==> src/rtl/shift_normalize_pkg.sv <==
// Shared types and helpers for the shift_normalize iterative normalizer.
// Holds the FSM state enum, the default data width and the all-bits-equal test.
package norm_pkg;

  localparam int DEFAULT_WIDTH = 32;
  localparam int MAX_WIDTH     = 64;

  typedef enum logic {
    IDLE,
    BUSY
  } state_e;

  // True when every bit of vec is identical (all zeros or all ones).
  function automatic logic all_equal(input logic [MAX_WIDTH-1:0] vec);
    return (vec == '0) || (vec == '1);
  endfunction

endpackage

==> src/rtl/shift_normalize_if.sv <==
// Request/result bundle of the shift_normalize block.
// The master drives START/X/SIGNED; the slave (the normalizer) returns Z/S/ZERO/BUSY/DONE.
interface shift_normalize_if #(
  parameter int WIDTH = norm_pkg::DEFAULT_WIDTH
);
  localparam int SW = $clog2(WIDTH);

  logic             START;
  logic [WIDTH-1:0] X;
  logic             SIGNED;
  logic [WIDTH-1:0] Z;
  logic [SW-1:0]    S;
  logic             ZERO;
  logic             BUSY;
  logic             DONE;

  modport master (
    output START, X, SIGNED,
    input  Z, S, ZERO, BUSY, DONE
  );

  modport slave (
    input  START, X, SIGNED,
    output Z, S, ZERO, BUSY, DONE
  );

endinterface

==> src/rtl/shift_normalize_stage.sv <==
// One binary-search stage: tests whether the top `step` bits (unsigned) or the
// top step+1 bits (signed) are redundant, and offers the work word shifted by step.
module norm_stage
  import norm_pkg::*;
#(
  parameter int WIDTH = DEFAULT_WIDTH
) (
  input  logic [WIDTH-1:0]         work,
  input  logic [$clog2(WIDTH)-1:0] step,
  input  logic                     mode,
  output logic                     pass,
  output logic [WIDTH-1:0]         shifted
);

  logic signed [WIDTH-1:0] window;
  logic        [WIDTH-1:0] top_u;

  always_comb begin
    // Arithmetic shift leaves only the step+1 window plus copies of its sign,
    // so the whole word is uniform exactly when the window is.
    window  = $signed(work) >>> (WIDTH - 1 - int'(step));
    top_u   = work >> (WIDTH - int'(step));
    pass    = mode ? all_equal(MAX_WIDTH'(window)) : (top_u == '0);
    shifted = work << step;
  end

endmodule

==> src/rtl/shift_normalize.sv <==
// Iterative normalizer: derives the left shift that normalizes X (leading-zero or
// redundant-sign count), one binary-search stage per clock. NORM_EARLY_EXIT_EN
// lets already-normalized or zero operands finish one cycle after acceptance.
module shift_normalize
  import norm_pkg::*;
#(
  parameter int WIDTH = DEFAULT_WIDTH
) (
  input  logic             CLK,
  input  logic             RST_N,
  shift_normalize_if.slave bus
);

  localparam int SW = $clog2(WIDTH);

  state_e           state_q, state_d;
  logic [WIDTH-1:0] work_q,  work_d;
  logic             mode_q,  mode_d;
  logic [SW-1:0]    cnt_q,   cnt_d;
  logic [SW-1:0]    stage_q, stage_d;
  logic             xzero_q, xzero_d;
  logic             skip_q,  skip_d;
  logic [WIDTH-1:0] z_q,     z_d;
  logic [SW-1:0]    s_q,     s_d;
  logic             zero_q,  zero_d;
  logic             done_q,  done_d;

  logic [SW-1:0]    step;
  logic             stage_pass;
  logic [WIDTH-1:0] stage_shifted;
  logic [WIDTH-1:0] next_work;
  logic [SW-1:0]    next_cnt;
  logic             early;

  assign step = SW'(1) << stage_q;

  norm_stage #(.WIDTH(WIDTH)) u_stage (
    .work    (work_q),
    .step    (step),
    .mode    (mode_q),
    .pass    (stage_pass),
    .shifted (stage_shifted)
  );

`ifdef NORM_EARLY_EXIT_EN
  assign early = (bus.X == '0) ||
                 (bus.SIGNED ? (bus.X[WIDTH-1] != bus.X[WIDTH-2]) : bus.X[WIDTH-1]);
`else
  assign early = 1'b0;
`endif

  always_comb begin
    // NOTE: every signal gets a default first so no path leaves it unassigned,
    // which is what keeps synthesis from inferring latches here.
    state_d   = state_q;
    work_d    = work_q;
    mode_d    = mode_q;
    cnt_d     = cnt_q;
    stage_d   = stage_q;
    xzero_d   = xzero_q;
    skip_d    = skip_q;
    z_d       = z_q;
    s_d       = s_q;
    zero_d    = zero_q;
    done_d    = 1'b0;
    next_work = stage_pass ? stage_shifted : work_q;
    next_cnt  = stage_pass ? cnt_q + step : cnt_q;

    unique case (state_q)
      IDLE: begin
        if (bus.START) begin
          work_d  = bus.X;
          mode_d  = bus.SIGNED;
          cnt_d   = '0;
          stage_d = SW'(SW - 1);
          xzero_d = (bus.X == '0);
          skip_d  = early;
          state_d = BUSY;
        end
      end
      BUSY: begin
        if (skip_q) begin
          // Early exit: operand is already its own normalized form.
          z_d     = work_q;
          s_d     = xzero_q ? SW'(WIDTH - 1) : '0;
          zero_d  = xzero_q;
          done_d  = 1'b1;
          state_d = IDLE;
        end else begin
          work_d = next_work;
          cnt_d  = next_cnt;
          if (stage_q == '0) begin
            z_d     = next_work;
            s_d     = next_cnt;
            zero_d  = xzero_q;
            done_d  = 1'b1;
            state_d = IDLE;
          end else begin
            stage_d = stage_q - 1'b1;
          end
        end
      end
      default: state_d = IDLE;
    endcase
  end

  // NOTE: sequential state uses non-blocking assignments so every flop samples
  // its pre-edge value regardless of statement order.
  always_ff @(posedge CLK or negedge RST_N) begin
    if (!RST_N) begin
      state_q <= IDLE;
      work_q  <= '0;
      mode_q  <= 1'b0;
      cnt_q   <= '0;
      stage_q <= '0;
      xzero_q <= 1'b0;
      skip_q  <= 1'b0;
      z_q     <= '0;
      s_q     <= '0;
      zero_q  <= 1'b0;
      done_q  <= 1'b0;
    end else begin
      state_q <= state_d;
      work_q  <= work_d;
      mode_q  <= mode_d;
      cnt_q   <= cnt_d;
      stage_q <= stage_d;
      xzero_q <= xzero_d;
      skip_q  <= skip_d;
      z_q     <= z_d;
      s_q     <= s_d;
      zero_q  <= zero_d;
      done_q  <= done_d;
    end
  end

  assign bus.Z    = z_q;
  assign bus.S    = s_q;
  assign bus.ZERO = zero_q;
  assign bus.BUSY = (state_q == BUSY);
  assign bus.DONE = done_q;

endmodule

==> src/flat_wrapper.sv <==
// flat-port wrapper written by rule: the top's interface ports become plain ports
module shift_normalize_flat import norm_pkg::*;
#(
  parameter int WIDTH = DEFAULT_WIDTH
)
  (CLK, RST_N, bus_START, bus_X, bus_SIGNED, bus_Z, bus_S, bus_ZERO, bus_BUSY, bus_DONE);
  shift_normalize_if #(.WIDTH(WIDTH)) bus_i ();
  input  logic CLK;
  input  logic RST_N;
  input wire logic [$bits(bus_i.START)-1:0] bus_START;
  input wire logic [$bits(bus_i.X)-1:0] bus_X;
  input wire logic [$bits(bus_i.SIGNED)-1:0] bus_SIGNED;
  output wire logic [$bits(bus_i.Z)-1:0] bus_Z;
  output wire logic [$bits(bus_i.S)-1:0] bus_S;
  output wire logic [$bits(bus_i.ZERO)-1:0] bus_ZERO;
  output wire logic [$bits(bus_i.BUSY)-1:0] bus_BUSY;
  output wire logic [$bits(bus_i.DONE)-1:0] bus_DONE;
  assign bus_i.START = bus_START;
  assign bus_i.X = bus_X;
  assign bus_i.SIGNED = bus_SIGNED;
  assign bus_Z = bus_i.Z;
  assign bus_S = bus_i.S;
  assign bus_ZERO = bus_i.ZERO;
  assign bus_BUSY = bus_i.BUSY;
  assign bus_DONE = bus_i.DONE;
  shift_normalize #(.WIDTH(WIDTH)) u_core (.CLK(CLK), .RST_N(RST_N), .bus(bus_i));
endmodule
==> config.mk <==
export PLATFORM = asap7
export DESIGN_NAME = shift_normalize_flat
export DESIGN_NICKNAME = d
export VERILOG_FILES = /design/src/rtl/shift_normalize_pkg.sv /design/src/rtl/shift_normalize_if.sv /design/src/rtl/shift_normalize_stage.sv /design/src/rtl/shift_normalize.sv /design/src/flat_wrapper.sv
export SDC_FILE = /design/constraint.sdc
export NUM_CORES = 1
export LEC_CHECK = 0
export BUFFER_PORTS_ARGS = -buffer_cell BUFx2_ASAP7_75t_R
export CORE_MARGIN = 1
export CORE_UTILIZATION = 50
export CORNER = BC
export DETAILED_ROUTE_END_ITERATION = 10
export PLACE_DENSITY_LB_ADDON = 0.3
export SLEW_MARGIN = 20
export SYNTH_ARGS = -nofsm -noshare
export SYNTH_HDL_FRONTEND = slang
export SYNTH_SLANG_ARGS = --single-unit
==> constraint.sdc <==
# times in ps, capacitances in fF
create_clock -name CLK -period 440 [get_ports CLK]
set_input_delay 88 -clock CLK [delete_from_list [all_inputs] [get_ports CLK]]
set_output_delay 88 -clock CLK [all_outputs]
set_load 10 [all_outputs]
* Word level (Yosys, flattened, before mapping)
Cells that the tools add are included.
** Cells by class
- Add/sub/neg operators :: 4
- Multiply operators :: 0
- Divide/modulo/power cells :: 0
- Magnitude comparators :: 0
- Equal/unequal tests :: 3
- Shifts and indexed selects :: 4
- Muxes and demuxes :: 18
- Bitwise logic cells :: 1
- Reduce and logical (&&, ||, !) cells :: 8
** Operators by type and width (count)
- $mux 32 :: 3
- $eq 64x64->1 const B :: 1
- $logic_not 32->1 :: 2
- $logic_not 64->1 :: 1
- $pmux 32 s2 :: 1
- $shl 32x5->32 :: 1
- $shr 32x32->32 :: 1
- $sshr 32x32->32 :: 1
- $mux 5 :: 5
- $pmux 5 s2 :: 2
- $sub 6x5->7 const A :: 1
- $mux 1 :: 6
- $reduce_and 2->1 :: 3
- $sub 5x5->6 const A :: 1
- $add 5x5->5 :: 1
- $logic_not 5->1 :: 1
- $shl 1x5->5 const A :: 1
- $sub 5x1->5 const B :: 1
- $ne 2x2->1 const B :: 2
- $pmux 1 s2 :: 1
- $logic_or 1x1->1 :: 1
- $not 1->1 :: 1
** Storage, ports and cells
- Register bits after elaboration :: 84
- Bits in latches :: 0
- Bits in writable memories :: 0
- Bits in read-only memories :: 0
- Input port bits :: 36
- Output and inout port bits :: 40
- Word-level logic and storage cells :: 48
- Memories kept :: 0

* Logic depth before layout (Yosys ltp)
Gate-level depths: netlist of the first run.
- Word-level depth :: 8
- Depth in mapped cells :: 15
- Depth with buffers taken out :: 10

* Hierarchy
Synthesis of the first run repeated with hierarchy kept, for this count alone.
** Second synthesis, totals
- Cells, all modules :: 1105
- Area, all modules :: 127.152 sq um
** Modules (own cells, without submodules)
- shift_normalize :: times used 1, cells an instance 550, area each 71.180 sq um
- norm_stage :: times used 1, cells an instance 555, area each 55.973 sq um

* Worst setup path after synthesis of the first run
Ideal clock, no wire load.
- Path kind :: register to register
- From :: register u_core.stage_q[1]
- To :: register u_core.s_q[3] (netlist: u_core.bus.S[3])
- Library setup time :: 14.8 ps
- Data arrival time :: 330.0 ps
- Required time :: 425.2 ps
- Path slack :: 95.2 ps
- Stages on the path, launching flop included :: 13
- Path buffers :: 4
- Clock period less this slack :: 344.8 ps
- Cell sequence :: DFFASRHQNx1 > BUFx3 > INVx1 > NAND2x1 > BUFx3 > BUFx2 > OA31x2 > AND5x1 > AO32x1 > AND3x1 > BUFx2 > OA21x2 > OA31x2
** Between the ends
- Word-level cells in the longest chain between the ends :: 8
- Elaborated cells on any way between the ends :: 15
** RTL lines
- start: declaration :: RTL line shift_normalize.sv:20 : logic [SW-1:0] stage_q, stage_d;
- start signal: assignment :: RTL line shift_normalize.sv:127 : stage_q <= stage_d;
- $shl 1x5->5 :: RTL line shift_normalize.sv:35 : assign step = SW'(1) << stage_q;
- $sub 5x5->6 :: RTL line shift_normalize_stage.sv:21 : window = $signed(work) >>> (WIDTH - 1 - int'(step));
- $sshr 32x32->32 :: RTL line shift_normalize_stage.sv:21
- $eq 64x64->1 / $logic_not 64->1 (equally long branches) :: RTL line shift_normalize_pkg.sv:15 : return (vec == '0) || (vec == '1);
- $logic_or 1x1->1 :: RTL line shift_normalize_pkg.sv:15
- $mux 1 :: RTL line shift_normalize_stage.sv:23 : pass = mode ? all_equal(MAX_WIDTH'(window)) : (top_u == '0);
- $mux 5 :: RTL line shift_normalize.sv:67 : next_cnt = stage_pass ? cnt_q + step : cnt_q;
- $mux 5 :: RTL line shift_normalize.sv:92 : if (stage_q == '0) begin
- end signal: assignment :: RTL line shift_normalize.sv:119 : s_q <= '0;
- end signal: assignment :: RTL line shift_normalize.sv:131 : s_q <= s_d;
- end: declaration :: RTL line shift_normalize.sv:24 : logic [SW-1:0] s_q, s_d;
Several ways; a longest one is shown, not always the timed one. The select of a mux whose other input is x is not followed.
A chain may end at the register's enable or synchronous reset.

* Worst setup path in the final report of the first run
- From :: register u_core.stage_q[0]
- To :: register u_core.z_q[8] (netlist: u_core.bus.Z[8])
** Between the ends
- Word-level cells in the longest chain between the ends :: 8
- Elaborated cells on any way between the ends :: 15
** RTL lines
- $shl 1x5->5 :: RTL line shift_normalize.sv:35
- $sub 5x5->6 :: RTL line shift_normalize_stage.sv:21
- $sshr 32x32->32 :: RTL line shift_normalize_stage.sv:21
- $eq 64x64->1 / $logic_not 64->1 (equally long branches) :: RTL line shift_normalize_pkg.sv:15
- $logic_or 1x1->1 :: RTL line shift_normalize_pkg.sv:15
- $mux 1 :: RTL line shift_normalize_stage.sv:23
- $mux 32 :: RTL line shift_normalize.sv:66 : next_work = stage_pass ? stage_shifted : work_q;
- $mux 32 :: RTL line shift_normalize.sv:92
- end signal: assignment :: RTL line shift_normalize.sv:130 : z_q <= z_d;
- end: declaration :: RTL line shift_normalize.sv:23 : logic [WIDTH-1:0] z_q, z_d;
Several ways; a longest one is shown, not always the timed one. The select of a mux whose other input is x is not followed.

==> results of run 1 <==
-- worst paths after layout --
check / start / to / slack, ps / cells after the start
max: u_core.stage_q[0] / u_core.bus.Z[8] / 10 / 12
min: u_core.bus.Z[3] / u_core.bus.Z[3] / 46 / 1
max reg2reg: u_core.stage_q[0] / u_core.bus.Z[8] / 10 / 12
min reg2reg: u_core.bus.Z[3] / u_core.bus.Z[3] / 46 / 1
max in group asynchronous: RST_N / u_core.work_q[20] / 307 / 2
min in group asynchronous: RST_N / u_core.cnt_q[1] / 53 / 1
-- where the power goes --
group | total [mW] | switching [mW] | leakage, nW | internal, mW
combinational | 2.43 | 1.43 | 52.7 | 0.994
clock | 0.187 | 0.123 | 1.26 | 0.0648
sequential | 0.621 | 0.142 | 9.65 | 0.479
total | 3.23 | 1.70 | 63.6 | 1.54
-- layer usage --
layer	vias to the layer above	GRT usage	wire length, µm
M4	72	0.0316	518
M1	3431	-	-
M7	-	0	0
M5	4	0.0242	62
M3	1058	0.265	1550
M6	0	0	0
M2	5390	0.325	1060
-- registers in the layout, indices dropped and copies added (netlist names) --
name	count
u_core.bus.S	5
u_core.bus.ZERO	1
u_core.work_q	32
u_core.bus.DONE	1
u_core.mode_q	1
u_core.bus.Z	32
u_core.bus.BUSY	1
u_core.xzero_q	1
u_core.stage_q	5
u_core.cnt_q	5
-- area by class of cell --
class / instances / area, µm²
Fill cell: 1231 / 99.4
Multi-Input combinational cell: 635 / 68.4
Sequential cell: 84 / 31.8
Timing Repair Buffer: 105 / 8.44
Inverter: 99 / 4.36
Tie cell: 84 / 3.67
Tap cell: 110 / 3.21
Clock inverter: 6 / 1.08
Clock buffer: 10 / 0.991
-- through the flow --
step / worst slack [ps] / utilization / power, mW
2_1_floorplan: 95.2 / - / 2.74
4_1_cts: 25.3 / 0.551 / 3.19
3_5_place_dp: 30.5 / 0.542 / 3.01
3_3_place_gp: 32.6 / 0.542 / 3.00
6_report: 9.58 / 0.551 / 3.23
5_1_grt: 5.94 / 0.551 / 3.31
-- cells in the mapped netlist (12+ instances only) --
cell         instances  share of area
NAND2x1             57          0.045
OR4x1               15          0.014
AO221x1             42          0.055
AOI211x1            12          0.019
OA211x2             60          0.063
OR3x1               40          0.031
OA21x2              35          0.032
AND3x1              76          0.060
AOI221x1            18          0.033
INVx1               98          0.038
BUFx2               71          0.046
AND2x2              52          0.041
OAI21x1             17          0.018
AND4x1              32          0.029
DFFASRHQNx1         84           0.29
AO21x1              72          0.056
NOR2x1              40          0.031
OR2x2               12         0.0094
-- worst max-delay path: stages, from the launching register on --
cell         delay (ps)
DFFASRHQNx1          53
BUFx6f               24
INVx1                15
BUFx3                38
OA211x2              44
OR4x1                27
AOI21x1              18
AND5x1               33
AO32x1               24
NAND3x1              23
NAND2x1              20
BUFx6f               27
AO221x1              32
-- cell families after synthesis --
| family | after synthesis | synth area share |
|---|---|---|
| xor gates and xnor gates | 1 | 0.00144 |
| buffers and inverters | 188 | 0.103 |
| DFF | 84 | 0.285 |
| AOI/OAI and AO/OA | 292 | 0.328 |
| and+or+nand+nor | 339 | 0.277 |
| adders and majority gates | 3 | 0.00548 |
| other | 1 | 0.000391 |
==> metrics, run 1 <==
outcome=finished clean; Post-synth ARST share=1.00; # port buffers=75; cts-stage hold buffer count=0; setup bufs post-CTS=0; Core Box Area=221 µm²; Clock Sinks=84; IO Count=76; # diodes=0; DR vias=9955; Slew HR=0.419; largest net degree at the start of global routing=67; Clock Skews=5.42 ps; vias in the first global route=8354; placed cell areas=120 µm²; static leakage=63.6 nW; Mapped Avg Cell Area=0.123 µm²; post-layout min period=430 ps; # rows=55; routed len/inst=2.82 µm; Pwr Density=26500 mW/mm²; nature of the critical path startpoint=flop; grt total ovfl=0; clock-pin slew on the worst setup and hold paths=25 ps; final instance area=122 µm²; final antenna-violating net count=0; crit end category=flop; DP Wirelength=2.29 mm; RSZ-0062 raised after global routing=no; Ys Warns=1; Placer Congestion=0.650; max cap viols=0; crit-path max FO=50; post-synthesis register bit count=84; Top FF cell, synth=DFFASRHQNx1; first-pass iteration count of the detailed router=4; Iter 0 DRT Violations=322; maximum VDD drop=7290 µV; Hold Crit Class=flop to flop; CTS tree=built; nets@finish=1057; Setup-failing EPs final=0; count of non-filler cells in the finished layout=1133; post-cts resize count=0; GR Util All Layers=0.132; Syn Inst Count=908; CTS Buf Count=9; fin crit share=0.978; routed vias/inst=8.79; Cell variety after synth=38; die area=287 µm²; clk buf depth=2; most frequent cells in the layout=98 x INVx1, 84 x DFFASRHQNx1, 84 x TIEHIx1; Final Hold Viols=0; DRC=0; CP arrival=468 ps; hold_ws=46.2 ps; Skew-Pair Late Insertion Delay=52 ps; Clock Root Buffer=BUFx4; DIE HEIGHT=16.9 µm; share of layout cells above drive strength 1=0.295; max-slew violations=0; Final Routed Wirelength=3.20 mm; critical path type=flop to flop; H-tree lvl count=3; worst slew pin tran=186 ps; WP data required=477 ps; Area Growth Syn to Fin=9.16%; fmax=2320 MHz; post-route setup TNS=0 ps; die width=16.9 µm; Syn Std Cell Area=112 µm²; Placed Instances=1117; commonest non-fill, non-tap cell in the layout=INVx1; fraction of the yosys area taken by sequential cells=0.285; first-pass GRT wire length=4.74 mm; Initial Utilization=0.505
Note: power is estimated with default switching activity, not from simulation.
==> run 2, diff against run 1 <==
Settings changed: RECOVER_POWER from default to 25.
==> metrics, run 2 (synthesis gave the netlist of run 1 again) <==
DP Wirelength=2.29 mm (unchanged); Iter 0 DRT Violations=324 (+0.62%); Worst R2R Start=u_core.stage_q[0]; Placed Instances=1117 (unchanged); post-cts resize count=0 (unchanged); final antenna-violating net count=0 (unchanged); share of layout cells above drive strength 1=0.295 (unchanged); Core Box Area=221 µm² (unchanged); Final Hold Viols=0 (unchanged); IO Count=76 (unchanged); first-pass iteration count of the detailed router=4 (unchanged); reg2reg setup slack=12 ps (+3 ps); vias in the first global route=8354 (unchanged); Hold Crit Class=flop to flop; Worst Hold Path Cells=1 (unchanged); max-slew violations=0 (unchanged); largest net degree at the start of global routing=67 (unchanged); post-route setup TNS=0 ps (unchanged); static leakage=63.6 nW (-0.14%); count of non-filler cells in the finished layout=1133 (unchanged); post-layout min period=428 ps (-2.65 ps); nature of the critical path startpoint=flop; clk buf depth=2 (unchanged); maximum VDD drop=7260 µV (-0.48%); H-tree lvl count=3 (unchanged); FF-to-FF End=u_core.bus.Z[8]; CTS Buf Count=9 (unchanged); crit-path max FO=50 (unchanged); Area Growth Syn to Fin=9.10% (about the same); routed len/inst=2.81 µm (-0.38%); DRC=0 (unchanged); most frequent cells in the layout=98 x INVx1, 84 x DFFASRHQNx1, 84 x TIEHIx1; # port buffers=75 (unchanged); clock-pin slew on the worst setup and hold paths=25 ps (about the same); first-pass GRT wire length=4.74 mm (unchanged); critical path type=flop to flop; Final Routed Wirelength=3.18 mm (-0.38%); Initial Utilization=0.505 (unchanged); fmax=2340 MHz (+0.62%); Clock Skews=5.60 ps (+0.183 ps); max cap viols=0 (unchanged); DIE HEIGHT=16.9 µm (unchanged); # rows=55 (unchanged); die width=16.9 µm (unchanged); Finished Core Util=0.551 (about the same); RSZ-0062 raised after global routing=no; Setup-failing EPs final=0 (unchanged); CTS tree=built; HP Start=u_core.bus.Z[3]; commonest non-fill, non-tap cell in the layout=INVx1; Placer Congestion=0.650 (unchanged); cts-stage hold buffer count=0 (unchanged); # diodes=0 (unchanged); crit end category=flop; Clock Sinks=84 (unchanged); CP arrival=465 ps (-2 ps); routed vias/inst=8.70 (-1.0%); WP data required=478 ps (about the same); Slew HR=0.424 (+0.00473); Skew-Pair Late Insertion Delay=52 ps (about the same); worst slew pin tran=184 ps (-1.51 ps); nets@finish=1057 (unchanged); Worst R2R Path Depth=12 (unchanged); GR Util All Layers=0.132 (unchanged); Worst Hold Endpoint=u_core.bus.Z[3]; grt total ovfl=0 (unchanged); Pwr Density=26500 mW/mm² (about the same); die area=287 µm² (unchanged); fin crit share=0.972 (-0.00603); DR vias=9855 (-1.0%); outcome=finished clean; setup bufs post-CTS=0 (unchanged); Clock Root Buffer=BUFx4
[run 2: layout make-up]
| class | instances | area [µm²] |
|---|---|---|
| fillers | 1233 | 99.4 |
| multi-input cells | 635 | 68.4 |
| flip-flops and latches | 84 | 31.8 |
| repair buffers | 105 | 8.37 |
| inverters | 99 | 4.36 |
| tie cells | 84 | 3.67 |
| well taps | 110 | 3.21 |
| clock inverters | 6 | 1.08 |
| clock buffers | 10 | 0.991 |
[run 2: routing by layer]
metal | global-route usage | routed length [µm]
M2 | 0.325 | 1070
M3 | 0.265 | 1550
M4 | 0.0316 | 503
M5 | 0.0242 | 66
M6 | 0 | 0
M7 | 0 | 0
[run 2: stage by stage]
| stage | cell area [µm²] | hold slack, ps | total power [mW] | setup WS, ps |
|---|---|---|---|---|
| finish | 122 | 46.2 | 3.23 | 12.2 |
| detailed placement | 120 | 45.4 | 3.01 | 30.5 |
| global route | 122 | 47.5 | 3.31 | 5.94 |
| floorplan | 115 | 41.9 | 2.74 | 95.2 |
| global placement | 120 | 43.9 | 3.00 | 32.6 |
| CTS | 122 | 45.9 | 3.19 | 25.3 |
[run 2: critical path, cell delays in order (launching register included)]
cell and delay, ps:
DFFASRHQNx1 53, BUFx6f 23, INVx1 15, BUFx3 39, OA211x2 44, OR4x1 27
AOI21x1 18, AND5x1 33, AO32x1 24, NAND3x1 23, NAND2x1 20, BUFx6f 28
AO221x1 31
[run 2: worst max path at each step]
stage	startpoint	endpoint	depth (start not counted)
floorplan	u_core.stage_q[1]	u_core.bus.S[3]	12
global route	u_core.stage_q[0]	u_core.bus.Z[4]	12
CTS	u_core.stage_q[0]	u_core.bus.S[3]	11
finish	u_core.stage_q[0]	u_core.bus.Z[8]	12
detailed placement	u_core.stage_q[0]	u_core.bus.S[3]	11
global placement	u_core.stage_q[0]	u_core.cnt_q[3]	11
[run 2: report_power, final]
group | internal, mW | leakage [nW] | switching [mW]
logic | 0.994 | 52.6 | 1.43
clock network | 0.0647 | 1.26 | 0.122
registers | 0.479 | 9.65 | 0.142
